## src/rtl/edge_event_arbiter.sv

```systemverilog
`default_nettype none
// ============================================================================
//  Module      : edge_event_arbiter
//  Description : Per-channel edge detector with a configurable edge mode on
//                each channel. Every channel has a one-deep pending slot.
//                A round-robin arbiter drains the pending slots into a single
//                valid/ready record stage. Overruns are counted in a
//                saturating drop counter.
//  Revision    : 1.0 - initial release
// ============================================================================
module edge_event_arbiter #(
  parameter int NCH   = 4,
  parameter int CNT_W = 8
) (
  input  logic                     clk,
  input  logic                     reset,
  input  logic [NCH-1:0]           data,
  input  logic                     cfg_we,
  input  logic [$clog2(NCH)-1:0]   cfg_ch,
  input  logic [1:0]               cfg_mode,
  output logic                     evt_valid,
  input  logic                     evt_ready,
  output logic [$clog2(NCH)-1:0]   evt_ch,
  output logic                     evt_rise,
  output logic [CNT_W-1:0]         drop_cnt
);

  localparam int              CH_W   = $clog2(NCH);
  localparam logic [CH_W:0]   c_NCH  = (CH_W+1)'(NCH);
  localparam logic [CH_W-1:0] c_LAST = CH_W'(NCH-1);

  typedef enum logic [0:0] {
    S_IDLE = 1'b0,
    S_HOLD = 1'b1
  } state_t;

  state_t                r_state, w_state_nxt;
  logic [NCH-1:0]        r_q;
  logic [NCH-1:0][1:0]   r_mode;
  logic [NCH-1:0]        r_pend, w_pend_nxt;
  logic [NCH-1:0]        r_type, w_type_nxt;
  logic [NCH-1:0]        w_rise, w_fall, w_edge, w_drop, w_cfg_clr, w_gnt_vec;
  logic [CH_W-1:0]       r_ptr, w_ptr_nxt;
  logic [CH_W-1:0]       r_ch, w_ch_nxt;
  logic                  r_rise, w_rise_nxt;
  logic [CH_W-1:0]       w_gnt_idx;
  logic [CH_W:0]         w_rr_sum;
  logic                  w_found, w_load, w_cfg_hit;
  logic [4:0]            w_drop_num;
  logic [CNT_W+4:0]      w_drop_sum;
  logic [CNT_W-1:0]      r_drop, w_drop_nxt;

  // Round-robin search over the registered pending flags starting at r_ptr
  always_comb begin
    w_found   = 1'b0;
    w_gnt_idx = '0;
    w_rr_sum  = '0;
    for (int k = 0; k < NCH; k++) begin
      w_rr_sum = {1'b0, r_ptr} + (CH_W+1)'(k);
      if (w_rr_sum >= c_NCH) w_rr_sum = w_rr_sum - c_NCH;
      if (!w_found && r_pend[w_rr_sum[CH_W-1:0]]) begin
        w_found   = 1'b1;
        w_gnt_idx = w_rr_sum[CH_W-1:0];
      end
    end
  end

  // Output-stage next state: load a new record when empty or when accepted
  always_comb begin
    w_load      = (r_state == S_IDLE) || evt_ready;
    w_state_nxt = r_state;
    w_ch_nxt    = r_ch;
    w_rise_nxt  = r_rise;
    w_ptr_nxt   = r_ptr;
    w_gnt_vec   = '0;
    if (w_load) begin
      if (w_found) begin
        w_state_nxt            = S_HOLD;
        w_ch_nxt               = w_gnt_idx;
        w_rise_nxt             = r_type[w_gnt_idx];
        w_ptr_nxt              = (w_gnt_idx == c_LAST) ? '0 : w_gnt_idx + 1'b1;
        w_gnt_vec[w_gnt_idx]   = 1'b1;
      end else begin
        w_state_nxt = S_IDLE;
      end
    end
  end

  // Edge qualification, pending-slot update, overrun detection and drop count
  always_comb begin
    w_cfg_hit  = cfg_we && ({1'b0, cfg_ch} < c_NCH);
    w_rise     = data & ~r_q;
    w_fall     = ~data & r_q;
    w_pend_nxt = r_pend;
    w_type_nxt = r_type;
    w_edge     = '0;
    w_drop     = '0;
    w_cfg_clr  = '0;
    w_drop_num = '0;
    for (int i = 0; i < NCH; i++) begin
      // Edges sampled this cycle still see the mode before any write lands
      w_edge[i]    = (r_mode[i][0] & w_rise[i]) | (r_mode[i][1] & w_fall[i]);
      w_cfg_clr[i] = w_cfg_hit && (cfg_mode == 2'b00) && (cfg_ch == CH_W'(i));
      if (w_edge[i]) begin
        if (r_pend[i] && !w_gnt_vec[i]) begin
          // Slot occupied and not draining: lose the new edge, keep old type
          w_drop[i] = 1'b1;
        end else begin
          w_pend_nxt[i] = 1'b1;
          w_type_nxt[i] = w_rise[i];
        end
      end else if (w_gnt_vec[i]) begin
        w_pend_nxt[i] = 1'b0;
      end
      if (w_cfg_clr[i]) w_pend_nxt[i] = 1'b0;
      w_drop_num = w_drop_num + 5'(w_drop[i]);
    end
    w_drop_sum = {5'b0, r_drop} + (CNT_W+5)'(w_drop_num);
    w_drop_nxt = (|w_drop_sum[CNT_W+4:CNT_W]) ? '1 : w_drop_sum[CNT_W-1:0];
  end

  // Channel history, modes, pending slots and drop counter
  always_ff @(posedge clk or posedge reset) begin
    if (reset) begin
      r_q    <= '0;
      r_mode <= {NCH{2'b01}};
      r_pend <= '0;
      r_type <= '0;
      r_drop <= '0;
    end else begin
      r_q    <= data;
      r_pend <= w_pend_nxt;
      r_type <= w_type_nxt;
      r_drop <= w_drop_nxt;
      if (w_cfg_hit) r_mode[cfg_ch] <= cfg_mode;
    end
  end

  // Output-stage state register, held record and arbitration pointer
  always_ff @(posedge clk or posedge reset) begin
    if (reset) begin
      r_state <= S_IDLE;
      r_ch    <= '0;
      r_rise  <= 1'b0;
      r_ptr   <= '0;
    end else begin
      r_state <= w_state_nxt;
      r_ch    <= w_ch_nxt;
      r_rise  <= w_rise_nxt;
      r_ptr   <= w_ptr_nxt;
    end
  end

  assign evt_valid = (r_state == S_HOLD);
  assign evt_ch    = r_ch;
  assign evt_rise  = r_rise;
  assign drop_cnt  = r_drop;

endmodule
`default_nettype wire

```

## config.mk

```make
export PLATFORM = ihp-sg13g2
export DESIGN_NAME = edge_event_arbiter
export DESIGN_NICKNAME = d
export VERILOG_FILES = /design/src/rtl/edge_event_arbiter.sv
export SDC_FILE = /design/constraint.sdc
export NUM_CORES = 1
export LEC_CHECK = 0
export ABC_AREA = 0
export BUFFER_PORTS_ARGS = -buffer_cell sg13g2_buf_4
export CAP_MARGIN = 20
export CORE_MARGIN = 22
export CORE_UTILIZATION = 52
export DETAILED_ROUTE_END_ITERATION = 10
export GPL_TIMING_DRIVEN = 0
export PLACE_DENSITY = 0.74
export RECOVER_POWER = 25
export SLEW_MARGIN = 20
export SYNTH_ARGS = -nofsm -noshare
export SYNTH_HDL_FRONTEND = slang
export SYNTH_SLANG_ARGS = --single-unit
```

## constraint.sdc

```tcl
create_clock -name clk -period 4.4 [get_ports clk]
set_clock_uncertainty 0.05 [all_clocks]
set_input_delay 0.22 -clock clk [delete_from_list [all_inputs] [get_ports clk]]
set_output_delay 0.22 -clock clk [all_outputs]
set_load 0.005 [all_outputs]
```

After elaboration in Yosys (flattened, before gate mapping)
Cells that the tools add are included.
{ "totals": {"inputBits": 12, "regBits": 34, "output_inout_bits": 12, "wordCells": 165} }
{ "classes": {"eq_ne": 8, "n_mux": 56, "reduce_logical": 38, "n_bitwise": 21, "order_cmp": 12, "addsub": 12} }
{ "op_table": {"columns": ["cell", "count"], "rows": [
  ["$mux W1", 35],
  ["$mux W2", 10],
  ["$lt A2 B3 Y1 const B", 6],
  ["$reduce_and A2 Y1", 9],
  ["$logic_and A1 B1 Y1", 14],
  ["$ne A3 B3 Y1 const B", 4],
  ["$reduce_bool A3 Y1", 4],
  ["$bmux W1 S2", 5],
  ["$add A8 B4 Y9", 1],
  ["$ge A3 B3 Y1 const B", 3],
  ["$and A1 B1 Y1", 8],
  ["$and A4 B4 Y4", 2],
  ["$bwmux W8", 1],
  ["$mux W4", 2],
  ["$mux W8", 1],
  ["$not A4 Y4", 2],
  ["$sub A2 B1 Y2 const B", 4],
  ["$logic_not A1 Y1", 7],
  ["$add A2 B2 Y3 const B", 2],
  ["$eq A2 B2 Y1 const B", 3],
  ["$not A1 Y1", 5],
  ["$reduce_or A5 Y1", 1],
  ["$add A3 B1 Y4", 1],
  ["$demux W2 S2", 1],
  ["other kinds (11)", 16]
]} }

Depth between registers and ports, before layout
Gate-level depths: netlist of run 1.
{ "logic_depth": {"word_depth": 30, "mapped_depth": 9, "ltp_nobuf": 8} }

Worst setup path after synthesis of run 1
Ideal clock, no wire load.
{ "synth_timing": {"path_type": "reg2reg", "from": "register r_ptr[1]", "to": "register r_drop[4], in the netlist drop_cnt[4]", "slack_ps": 2702, "setup_time_ps": 122, "arrival_ps": 1526, "required_ps": 4228, "synth_period_minus_slack_ps": 1698, "path_stages_with_launch": 9, "path_cell_list": "dfrbpq_1 > mux2_1 > a221oi_1 > nand3_1 > a221oi_1 > nand2b_1 > nand3_1 > nand4_1 > mux2_1"} }
{ "synth_between": {"elab_chain_len": 30, "elab_cells_between_ends": 66, "classes_between": "add/sub (11); order compare (6); mux (33); reduce/logical (16)"} }
{ "synth_rtl": {"columns": ["item", "line_no", "rtl"], "rows": [
  ["from (decl)", "43", "logic [CH_W-1:0] r_ptr, w_ptr_nxt;"],
  ["from (signal assigned)", "150", "r_ptr <= w_ptr_nxt;"],
  ["branches (longest 18 deep; another with $add A2 B1 Y3)", null, null],
  ["$mux W4 (*)", "77", "if (w_found) begin"],
  ["$mux W4 (*)", "76", "if (w_load) begin"],
  ["$logic_not A1 Y1", "105", "if (r_pend[i] && !w_gnt_vec[i]) begin"],
  ["$logic_and A1 B1 Y1", "105", null],
  ["$mux W1", "105", null],
  ["$mux W1", "104", "if (w_edge[i]) begin"],
  ["$add A1 B1 Y2", "116", "w_drop_num = w_drop_num + 5'(w_drop[i]);"],
  ["$add A2 B1 Y3", "116", null],
  ["$add A3 B1 Y4 (*)", "116", null],
  ["$add A8 B4 Y9 (*)", "118", "w_drop_sum = {5'b0, r_drop} + (CNT_W+5)'(w_drop_num);"],
  ["$reduce_or A5 Y1", "119", "w_drop_nxt = (|w_drop_sum[CNT_W+4:CNT_W]) ? '1 : w_drop_sum[CNT_W-1:0];"],
  ["$mux W8 (*)", "119", null],
  ["named net w_drop_nxt[4]", "51", "logic [CNT_W-1:0] r_drop, w_drop_nxt;"],
  ["to (signal assigned)", "134", "r_drop <= w_drop_nxt;"],
  ["to (decl)", "51", null]
]} }
Mark *: on every way through the listed nets, which the timed path passes. The select of a mux whose other input is x is not followed.
A chain may end at the register's enable or synchronous reset.

Final worst setup path of run 1
{ "layout_timing": {"from": "register r_pend[2]", "to": "register r_drop[4], in the netlist drop_cnt[4]"} }
{ "layout_between": {"elab_chain_len": 28, "elab_cells_between_ends": 51, "classes_between": "add/sub (4); order compare (2); mux (29); reduce/logical (16)"} }
{ "layout_rtl": {"columns": ["item", "line_no", "rtl"], "rows": [
  ["from (decl)", "40", "logic [NCH-1:0] r_pend, w_pend_nxt;"],
  ["from (signal assigned)", "132", "r_pend <= w_pend_nxt;"],
  ["$bmux W1 S2", "61", "if (!w_found && r_pend[w_rr_sum[CH_W-1:0]]) begin"],
  ["$mux W1 (not written as such)", "61", null],
  ["$mux W1", "61", null],
  ["$logic_not A1 Y1", "61", null],
  ["$logic_and A1 B1 Y1", "61", null],
  ["$mux W1", "61", null],
  ["$logic_not A1 Y1", "61", null],
  ["$logic_and A1 B1 Y1", "61", null],
  ["[... 13 more ...]", null, null],
  ["$mux W1", "104", null],
  ["$add A1 B1 Y2", "116", null],
  ["$add A2 B1 Y3", "116", null],
  ["$add A3 B1 Y4 (*)", "116", null],
  ["$add A8 B4 Y9 (*)", "118", null],
  ["$reduce_or A5 Y1", "119", null],
  ["$mux W8 (*)", "119", null],
  ["named net w_drop_nxt[4]", "51", null]
]} }
Mark *: on every way through the listed nets, which the timed path passes. The rest lies on a longest branch. The select of a mux whose other input is x is not followed.

==> impl_metrics.py, run 1 <==
metrics = {
    "grt": {
        "grt_start_max_net_pins": 9,
        "grt-ovfl-total": 0,
        "grt_first_pass_wirelength_um": 9907,
        "grt_pass1_vias": 1750,
        "antenna_found_initial": 0,
        "gr-usage-all-layers_pct": 5.538,
    },
    "routing": {
        "wl_metal4_um": 145,
        "drt_first_pass_iters": 4,
        "routed_via_density": 6.348,
        "wl_um": 6074,
        "drt-metal2-wl_um": 2967,
        "drc_errors": 0,
        "highest_layer": "Metal4",
        "num_vias": 1695,
        "drt.antenna.violating_nets": 0,
        "wl_per_cell_um": 22.75,
        "drtIter0Drc": 86,
        "dr_wl_metal3_um": 2961,
    },
    "synth": {
        "synthCells": 221,
        "yosys_warnings": 1,
        "ys_ff_latch": 34,
        "synth-xor-area-share_pct": 1.614,
        "yosysMostFrequentCell": "dfrbpq_1",
        "synthMuxAreaShare_pct": 9.128,
        "synth_top_area_share_pct": 46.30,
        "synth_seq_area_share_pct": 46.30,
        "synthSimpleGateAreaFrac_pct": 26.12,
        "synth_compound_area_share_pct": 13.96,
        "synth_commonest_cells": "dfrbpq_1 (34), nand2_1 (24), mux2_1 (16), nor2_1 (16), a21oi_1 (15)",
        "synthesis.area_um2": 3598,
        "syn-num-nets": 233,
        "yosys-top-cells-area": "dfrbpq_1 (46%), mux2_1 (8.1%), nand2_1 (4.8%)",
        "yosys.area.top_type": "dfrbpq_1",
        "ys.flop_type": "dfrbpq_1",
        "avgSynthCellArea_um2": 16.28,
        "synth_comb_area_leader": "simple AND/OR/NAND/NOR gates",
        "synth_cell_types": 34,
    },
    "clocking": {
        "cts_tree": "done",
        "postCtsSetupRepairBufs": 0,
        "cts-root-buf": "buf_4",
        "insertion_delay_ps": 220,
        "cts.path.max_buffers": 2,
        "cts.sinks": 34,
        "htree_levels": 3,
        "hold_buffers": 0,
        "path_clk_slew_ps": 40,
        "numCtsBuffers": 9,
        "cts.repair.resized": 0,
    },
    "timing": {
        "finalMaxSlewViolations": 0,
        "max_freq_mhz": 475.9,
        "worst_pin_slew_ps": 374.4,
        "setup_violations": 0,
        "setup_tns_ps": 0,
        "rsz0062_at_grt": "no",
        "slew_headroom_pct": 85.07,
        "post-route-period-util_pct": 47.76,
        "fin_crit_ps": 2101,
        "final_hold_viol_count": 0,
        "drv_fanout": 0,
    },
    "job": {
        "maxCapViolCount": 0,
    },
    "worst_setup_path": {
        "rr_endpoint": "drop_cnt[4]",
        "setup.worst_path.end": "drop_cnt[4]",
        "cp_max_fo": 8,
        "r2r-start": "r_pend[2]",
        "required_ps": 4460,
        "crit_start": "r_pend[2]",
        "cp.arrival_ps": 2160,
        "end_kind": "register",
        "path_class": "reg2reg",
        "rrSetupSlack_ps": 2300,
        "worst-r2r-cell-count": 10,
        "start_kind": "register",
    },
    "power": {
        "ir_drop_mv": 1.894,
        "p_int_uw": 814.0,
        "pwr-share-clk_pct": 13.4,
        "power_frac_comb_pct": 34.0,
        "sw_frac_of_total_pct": 29.44,
        "power_density_nw_per_um2": 280.3,
        "power.leakage_uw": 0.1747,
        "p_seq_share_pct": 52.6,
        "p_switching_uw": 339.6,
    },
    "floorplan": {
        "io_pins": 24,
        "die_w_um": 127.2,
        "nWellTaps": 0,
        "fp-row-count": 21,
        "initial_core_util_pct": 54.58,
        "core_um2": 6592,
        "dieArea_um2": 16170,
        "die_y_um": 127.2,
    },
    "run_status": {
        "status": "finished, final reports clean",
    },
    "worst_hold_path": {
        "worstHoldPathCells": 1,
        "hp-class": "in2reg",
    },
    "layout": {
        "fin_util_pct": 62.46,
        "areaGrowthSynthToFinish_pct": 14.42,
        "nets": 275,
        "antennaDiodeCount": 0,
        "layout-drive-gt1-share_pct": 12.73,
    },
    "place": {
        "dpl.hpwl_um": 4751,
        "place.gp.congestion": 0.4928,
        "port_buffers": 23,
    },
}
-- worst max-delay path, stage by stage (launching register included) --
cell      delay (ps)
dfrbpq_1         180
buf_1            160
or2_1            120
a221oi_1          90
nor4_1           350
buf_1            180
buf_1            170
a221oi_1          90
nor2_1           210
nand4_1          220
mux2_1           170
-- logic make-up (layout without fill, tap and decap cells) --
family / Yosys count / count (layout)
AO/OA/AOI/OAI: 47 / 47
XOR/XNOR: 4 / 4
buffers and inverters: 16 / 62
flip-flops: 34 / 34
multiplexers: 17 / 17
AND/OR/NAND/NOR: 103 / 103
-- stage by stage --
stage | worst slack [ps] | total power, µW | hold slack (ps) | instances | instance area, µm²
2_1_floorplan | 2702 | 878.1 | 202.2 | 221 | 3598
3_3_place_gp | 2348 | 994.6 | 236.1 | 244 | 3932
3_5_place_dp | 2337 | 1005 | 238.2 | 252 | 3990
4_1_cts | 2314 | 1162 | 32.83 | 267 | 4153
5_1_grt | 2167 | 1222 | 37.45 | 267 | 4117
6_report | 2299 | 1154 | 61.37 | 267 | 4117
-- power groups by stage --
| stage | combinational [µW] | sequential (µW) | clock, µW |
|---|---|---|---|
| final | 392 | 607 | 155 |
| after global routing | 433 | 618 | 172 |
| after CTS | 395 | 608 | 159 |
| after detailed placement | 392 | 613 | 0 |
| after global placement | 378 | 617 | 0 |
| after floorplan | 282 | 597 | 0 |
-- how the worst min path moves through the flow --
stage | start | to | slack (ps)
finish | data[2] | r_q[2] | 60
global route | data[2] | r_q[2] | 40
CTS | data[2] | r_q[2] | 30
detailed placement | r_mode[6] | r_mode[6] | 240
global placement | r_mode[2] | r_mode[2] | 240
floorplan | data[0] | r_q[0] | 200
-- sequential cells by signal, indices dropped and copies added (netlist names) --
register / flops
drop_cnt: 8
r_ptr: 2
r_pend: 4
evt_valid: 1
r_mode: 8
evt_rise: 1
r_q: 4
evt_ch: 2
r_type: 4
-- cell usage in the layout, fill, tap and decap left out, types with 8 or more instances in the layout --
cell and n:
dfrbpq_1 34, a21oi_1 15, buf_1 14, nand2_1 24
mux2_1 16, inv_1 19, and2_1 11, or2_1 8
nor2_1 16, buf_4 26, o21ai_1 12
-- layout make-up --
cell class / count / area [µm²]
Fill cell: 351 / 2475
Multi-Input combinational cell: 171 / 1829
Sequential cell: 34 / 1666
Timing Repair Buffer: 31 / 355.6
Clock buffer: 9 / 130.6
Inverter: 15 / 96.16
Clock inverter: 6 / 32.66
Buffer: 1 / 7.258
-- metal layers --
layer / track usage [%] / vias to the layer above
Metal1: - / 904
Metal2: 12.85 / 760
Metal3: 9.668 / 31
Metal4: 0 / 0
Metal5: 0 / -
Note: power is estimated with default switching activity, not from simulation.
==> run 2: changes to the inputs <==
--- a/config.mk
+++ b/config.mk
@@ -5,7 +5,7 @@
 export SDC_FILE = /design/constraint.sdc
 export NUM_CORES = 1
 export LEC_CHECK = 0
-export ABC_AREA = 0
+export ABC_AREA = 1
 export BUFFER_PORTS_ARGS = -buffer_cell sg13g2_buf_4
 export CAP_MARGIN = 20
 export CORE_MARGIN = 22
==> constraint.sdc (replaced) <==
create_clock -name clk -period 2.11 [get_ports clk]
set_clock_uncertainty 0.05 [all_clocks]
set_input_delay 0.1055 -clock clk [delete_from_list [all_inputs] [get_ports clk]]
set_output_delay 0.1055 -clock clk [all_outputs]
set_load 0.005 [all_outputs]
==> run 2 against run 1 <==
Compared with the run above: the run now ends with negative setup slack unresolved; routed wire length is essentially flat; combinational power rose to 4.0 times the previous value; synthesized cell count increased by 0.90%; sequential share of layout area shrank 2.3 points; clock power is 110% higher; critical path depth grew 10; design area up 6.3%; total power rose to 2.7 times the previous value; global-route usage increased by 0.19 points; final cell count grew 16%; utilization increased by 6.3 points; critical path type unchanged.
==> impl_metrics.py, run 2 <==
metrics = {
    "timing": {
        "post-route-period-util_pct": 101.7,
        "finalMaxSlewViolations": 0,
        "setup_tns_ps": -219.4,
        "final_hold_viol_count": 0,
        "max_freq_mhz": 465.9,
        "rsz0062_at_grt": "yes",
        "setup_ws_ps": -36.31,
        "fin_crit_ps": 2146,
        "drv_fanout": 0,
        "setup_violations": 7,
        "worst_pin_slew_ps": 252.4,
        "slew_headroom_pct": 89.93,
    },
    "place": {
        "port_buffers": 23,
        "placed_cells": 253,
        "dpl.hpwl_um": 4284,
        "place.gp.congestion": 0.5101,
        "pre_cts_ws_ps": -485.2,
        "dpl-instance-area_um2": 3767,
    },
    "synth": {
        "synth_commonest_cells": "dfrbpq_1 (34), nand2_1 (33), inv_1 (32)",
        "syn-num-nets": 235,
        "synth_cell_types": 27,
        "synth_top_area_share_pct": 49.25,
        "synthCells": 223,
        "avgSynthCellArea_um2": 15.17,
        "synth_seq_area_share_pct": 49.25,
        "yosys-top-cells-area": "dfrbpq_1 (49%), nand2_1 (7.1%), inv_1 (5.2%)",
        "ys_ff_latch": 34,
        "yosys_warnings": 1,
        "yosys.area.top_type": "dfrbpq_1",
        "ys.flop_type": "dfrbpq_1",
        "synthesis.area_um2": 3382,
        "yosysMostFrequentCell": "dfrbpq_1",
    },
    "clocking": {
        "cts_tree": "done",
        "cts.path.max_buffers": 2,
        "insertion_delay_ps": 220,
        "path_clk_slew_ps": 40,
        "cts.sinks": 34,
        "htree_levels": 3,
        "numCtsBuffers": 9,
        "cts-root-buf": "buf_4",
    },
    "worst_setup_path": {
        "crit_chain": "buf_16 -> inv_8 -> nand2_2 -> nand2_2 -> nor2_2 -> inv_2 -> nand3_1 -> nand3_1 -> nand2_2 -> nand3_1 -> nand3_1 -> inv_2 -> a21oi_2 -> xnor2_1 -> nor2b_2 -> nor2b_2 -> nor3_2 -> nand3_1 -> nor3_1 -> nor2b_1",
        "critical_path.max_stage_delay_ps": 210,
        "cp_slowest_cell": "dfrbpq_2",
        "end_kind": "register",
        "crit_family": "simple AND/OR/NAND/NOR gates",
        "start_kind": "register",
        "required_ps": 2170,
        "path_class": "reg2reg",
        "worst-path-buf-inv": 4,
        "cpMostUsedCell": "nand3_1",
        "cp_max_fo": 8,
        "cp.arrival_ps": 2200,
    },
    "layout": {
        "final_area_um2": 4378,
        "n_fill_cell": 320,
        "nets": 317,
        "register_area_um2": 1669,
        "final_cell_mix": "buf_1 (40), inv_1 (37), dfrbpq_1 (32)",
        "final_cells": 309,
        "multi_input_area_um2": 1524,
        "areaGrowthSynthToFinish_pct": 29.45,
        "layout-drive-gt1-share_pct": 27.83,
        "antennaDiodeCount": 0,
        "layout_commonest_cell": "buf_1",
    },
    "routing": {
        "wl_um": 6080,
        "num_vias": 1675,
        "wl_per_cell_um": 19.68,
        "drtIter0Drc": 82,
        "routed_via_density": 5.421,
        "drt.antenna.violating_nets": 0,
        "drc_errors": 0,
        "drt_first_pass_iters": 4,
    },
    "floorplan": {
        "die_w_um": 124.6,
        "core_um2": 6363,
        "dieArea_um2": 15540,
        "fp-row-count": 21,
        "die_y_um": 124.6,
        "io_pins": 24,
        "nWellTaps": 0,
        "initial_core_util_pct": 53.15,
    },
    "grt": {
        "gr-usage-all-layers_pct": 5.723,
        "grt_first_pass_wirelength_um": 9900,
        "antenna_found_initial": 0,
        "grt_pass1_vias": 1741,
        "grt_start_max_net_pins": 9,
        "grt-ovfl-total": 0,
    },
    "power": {
        "total_power_uw": 3144,
        "ir_drop_mv": 9.551,
        "power_density_nw_per_um2": 718.1,
        "power.leakage_uw": 0.1518,
    },
    "run_status": {
        "violations": "negative setup slack",
        "status": "finished with violations",
    },
    "worst_hold_path": {
        "hp-class": "in2reg",
    },
    "job": {
        "maxCapViolCount": 0,
    },
}
## run 2: cell count changes in the layout (fill, tap and decap cells not counted), moves of 5 or more
| cell | before | now |
|---|---|---|
| dlygate4sd2_1 | 1 | 6 |
| a221oi_1 | 7 | 0 |
| mux2_1 | 16 | 4 |
| buf_1 | 14 | 40 |
| nor2_2 | 1 | 11 |
| inv_1 | 19 | 37 |
| nand3_1 | 6 | 12 |
| inv_2 | 1 | 6 |
| nor4_1 | 5 | 0 |
| nand2_2 | 1 | 26 |
| or2_1 | 8 | 0 |
| and2_1 | 11 | 0 |
| o21ai_1 | 12 | 6 |
## run 2: metal layers
layer	GRT usage, %	wire length, µm
Metal2	14.87	3347
Metal4	0.2736	224
Metal5	0	0
Metal3	8.581	2508
## run 2: area by class of cell
cell class                 instances  area share (%)
clock inverter                     6          0.7460
timing repair buffer              72           18.07
clock buffer                       9           2.984
sequential                        34           38.13
inverter                          38           5.263
multi-input combinational        150           34.81
## run 2: power breakdown
| part | internal (µW) | total (µW) | switching [µW] |
|---|---|---|---|
| Combinational | 756 | 1570 | 810 |
| Sequential | 1160 | 1260 | 99.9 |
| Clock | 165 | 319 | 154 |
## run 2: worst paths after layout
kind	start	end	slack, ps	cells past startpoint
setup / recovery	r_ptr[0]	drop_cnt[6]	-40	20
hold / removal	cfg_mode[1]	r_pend[0]	40	3
setup reg to reg	r_ptr[0]	drop_cnt[6]	-40	20
hold reg to reg	evt_ch[0]	evt_ch[0]	240	2
max in group asynchronous	reset	r_mode[7]	1210	4
min in group asynchronous	reset	r_type[3]	250	2
## run 2: cells by family (layout without fill, tap and decap cells)
| logic type | count (synthesis) | count (layout) | share of synthesized area [%] |
|---|---|---|---|
| XOR/XNOR | 8 | 8 | 3.434 |
| AO/OA/AOI/OAI | 31 | 31 | 9.010 |
| multiplexers | 4 | 4 | 2.146 |
| flip-flops | 34 | 34 | 49.25 |
| AND/OR/NAND/NOR | 107 | 107 | 28.06 |
| buffers and inverters | 39 | 125 | 8.101 |
## run 2: metrics by stage
stage	util [%]	hold WS [ps]
after global routing	68.81	16.29
after floorplan	-	87.73
after detailed placement	59.20	152.0
final	68.81	38.87
after global placement	58.40	150.4
after CTS	66.87	24.81
## run 2: what timing repair did
| action | CTS | global route |
|---|---|---|
| setup endpoints to repair | 8 | 10 |
| setup buffers | 30 | 12 |
| endpoints found under the hold margin | 4 | 0 |
| gates resized for setup | 14 | 20 |
| pin swaps | 10 | 21 |
| hold buffers | 4 | 0 |
## run 2: worst reg2reg max path: cells and delay by family, from the launching register on
family / cells / stage delay (ps)
DFF: 1 / 210
AOI/OAI and AO/OA: 1 / 80
buffers and inverters: 4 / 220
xor gates and xnor gates: 1 / 120
and+or+nand+nor: 14 / 1340
==> run 3: changes to the inputs <==
--- a/config.mk
+++ b/config.mk
@@ -10,10 +10,12 @@
 export CAP_MARGIN = 20
 export CORE_MARGIN = 22
 export CORE_UTILIZATION = 52
+export CTS_CLUSTER_SIZE = 7
 export DETAILED_ROUTE_END_ITERATION = 10
 export GPL_TIMING_DRIVEN = 0
 export PLACE_DENSITY = 0.74
 export RECOVER_POWER = 25
+export SETUP_SLACK_MARGIN = 0.05
 export SLEW_MARGIN = 20
 export SYNTH_ARGS = -nofsm -noshare
 export SYNTH_HDL_FRONTEND = slang
==> run 3 against run 2 <==
Compared with the run above: the run still ends with negative setup slack unresolved; global-route usage barely moved; die area unchanged; largest cell class unchanged; clock power barely moved; combinational power is 3% lower; sequential share of layout area rose by 0.21 points; largest power group unchanged; via count unchanged; design area is 0.54% lower; utilization decreased by 0.37 points; first-iteration DRC count decreased by 22%; critical path depth unchanged.
==> impl_metrics.py, run 3 (synthesis results as in run 2) <==
metrics = {
    "routing": {
        "routed_via_density": 5.456,
        "drtIter0Drc": 64,
        "drt_first_pass_iters": 4,
        "drt.antenna.violating_nets": 0,
        "num_vias": 1675,
        "wl_um": 5982,
        "wl_metal4_um": 184,
        "drt-metal2-wl_um": 3254,
        "wl_per_cell_um": 19.49,
        "dr_wl_metal3_um": 2543,
        "drc_errors": 0,
    },
    "power": {
        "ir_drop_mv": 9.394,
        "pwr-share-clk_pct": 10.3,
        "power_density_nw_per_um2": 713.6,
        "p_int_uw": 2063,
        "sw_frac_of_total_pct": 33.60,
        "power_frac_comb_pct": 49.1,
        "p_seq_share_pct": 40.5,
        "power.leakage_uw": 0.1537,
        "p_switching_uw": 1044,
    },
    "grt": {
        "antenna_found_initial": 0,
        "grt-ovfl-total": 0,
        "grt_pass1_vias": 1739,
        "grt_start_max_net_pins": 9,
        "gr-usage-all-layers_pct": 5.709,
        "grt_first_pass_wirelength_um": 9878,
    },
    "floorplan": {
        "io_pins": 24,
        "die_y_um": 124.6,
        "fp-row-count": 21,
        "initial_core_util_pct": 53.15,
        "dieArea_um2": 15540,
        "core_um2": 6363,
        "nWellTaps": 0,
        "die_w_um": 124.6,
    },
    "clocking": {
        "path_clk_slew_ps": 40,
        "cts_tree": "done",
        "numCtsBuffers": 9,
        "htree_levels": 3,
        "insertion_delay_ps": 220,
        "cts.path.max_buffers": 2,
        "cts-root-buf": "buf_4",
        "cts.sinks": 34,
    },
    "layout": {
        "areaGrowthSynthToFinish_pct": 28.76,
        "layout-drive-gt1-share_pct": 27.04,
        "final_area_um2": 4355,
        "fin_util_pct": 68.43,
        "final_cell_mix": "inv_1 (38), buf_1 (38), dfrbpq_1 (32)",
        "nets": 315,
        "antennaDiodeCount": 0,
    },
    "place": {
        "place.gp.congestion": 0.5101,
        "port_buffers": 23,
        "dpl-instance-area_um2": 3767,
        "pre_cts_ws_ps": -485.2,
        "dpl.hpwl_um": 4284,
    },
    "worst_hold_path": {
        "hp-class": "in2reg",
    },
    "worst_setup_path": {
        "cp_max_fo": 8,
        "path_class": "reg2reg",
        "required_ps": 2170,
        "end_kind": "register",
        "cp.arrival_ps": 2170,
        "start_kind": "register",
    },
    "timing": {
        "drv_fanout": 0,
        "setup_ws_ps": -6.763,
        "setup_tns_ps": -16.89,
        "fin_crit_ps": 2117,
        "post-route-period-util_pct": 100.3,
        "setup_violations": 5,
        "rsz0062_at_grt": "yes",
        "final_hold_viol_count": 0,
        "finalMaxSlewViolations": 0,
        "slew_headroom_pct": 89.99,
        "max_freq_mhz": 472.4,
        "worst_pin_slew_ps": 251.1,
    },
    "job": {
        "maxCapViolCount": 0,
    },
    "run_status": {
        "status": "finished with violations",
        "violations": "negative setup slack",
    },
}
[run 3: cell count changes in the layout (fill, tap and decap cells not counted)]
cell	change
inv_2	-1
buf_1	-2
inv_1	+1
nor2_2	-1
nand2_2	-1
nand2_1	+1
nor2_1	+1
[run 3: what timing repair did]
action                     in CTS  in global routing
resized for setup              16                 15
setup endpoints to repair       8                 10
setup buffers                  32                  9
hold buffers                    4                  0
hold endpoints to repair        4                  0
pin swaps                      13                 15
[run 3: final timing paths]
kind                             startpoint          end  slack, ps  cells past startpoint
worst min-delay path            cfg_mode[1]    r_pend[0]         40                      3
max in group asynchronous             reset       r_q[3]       1210                      4
worst max register to register     r_ptr[0]  drop_cnt[4]         -7                     20
worst min register to register    evt_ch[0]    evt_ch[0]        240                      2
min in group asynchronous             reset    r_type[3]        240                      2
worst max-delay path               r_ptr[0]  drop_cnt[4]         -7                     20
[run 3: through the flow]
stage	hold WS [ps]	total power (µW)	instances
finish	35.35	3107	307
floorplan	87.73	2091	223
detailed placement	152.0	2400	253
global placement	150.4	2351	246
CTS	24.81	2978	303
global route	16.29	3326	307
[run 3: routing by layer]
layer	vias up	part of all wire (%)	track usage (%)
Metal1	902	-	-
Metal2	748	54	14.81
Metal3	25	43	8.581
Metal4	0	3.1	0.2736
Metal5	-	0	0
[run 3: power groups by stage]
stage / sequential, µW / combinational (µW) / clock (µW)
after floorplan: 1240 / 849 / 0
after global placement: 1260 / 1090 / 0
after detailed placement: 1260 / 1140 / 0
after CTS: 1260 / 1390 / 329
after global routing: 1280 / 1690 / 359
final: 1260 / 1530 / 321
[run 3: final cells by class]
type / instances / area, µm²
Fill cell: 320 / 2009
Sequential cell: 34 / 1669
Multi-Input combinational cell: 150 / 1517
Timing Repair Buffer: 70 / 776.6
Inverter: 38 / 228.6
Clock buffer: 9 / 130.6
Clock inverter: 6 / 32.66
[run 3: critical path, cell delays in order (launching register included)]
cell	delay, ps
dfrbpq_2	210
buf_16	90
inv_8	30
nand2_2	30
nand2_2	70
nor2_2	90
inv_2	40
nand3_1	70
nand3_1	130
nand2_2	90
nand3_1	120
nand3_1	110
nand3_1	160
nand3_1	100
a21oi_2	90
nor2b_2	60
nor2b_2	60
nor4_2	120
nand4_1	120
buf_4	130
nand2_2	30
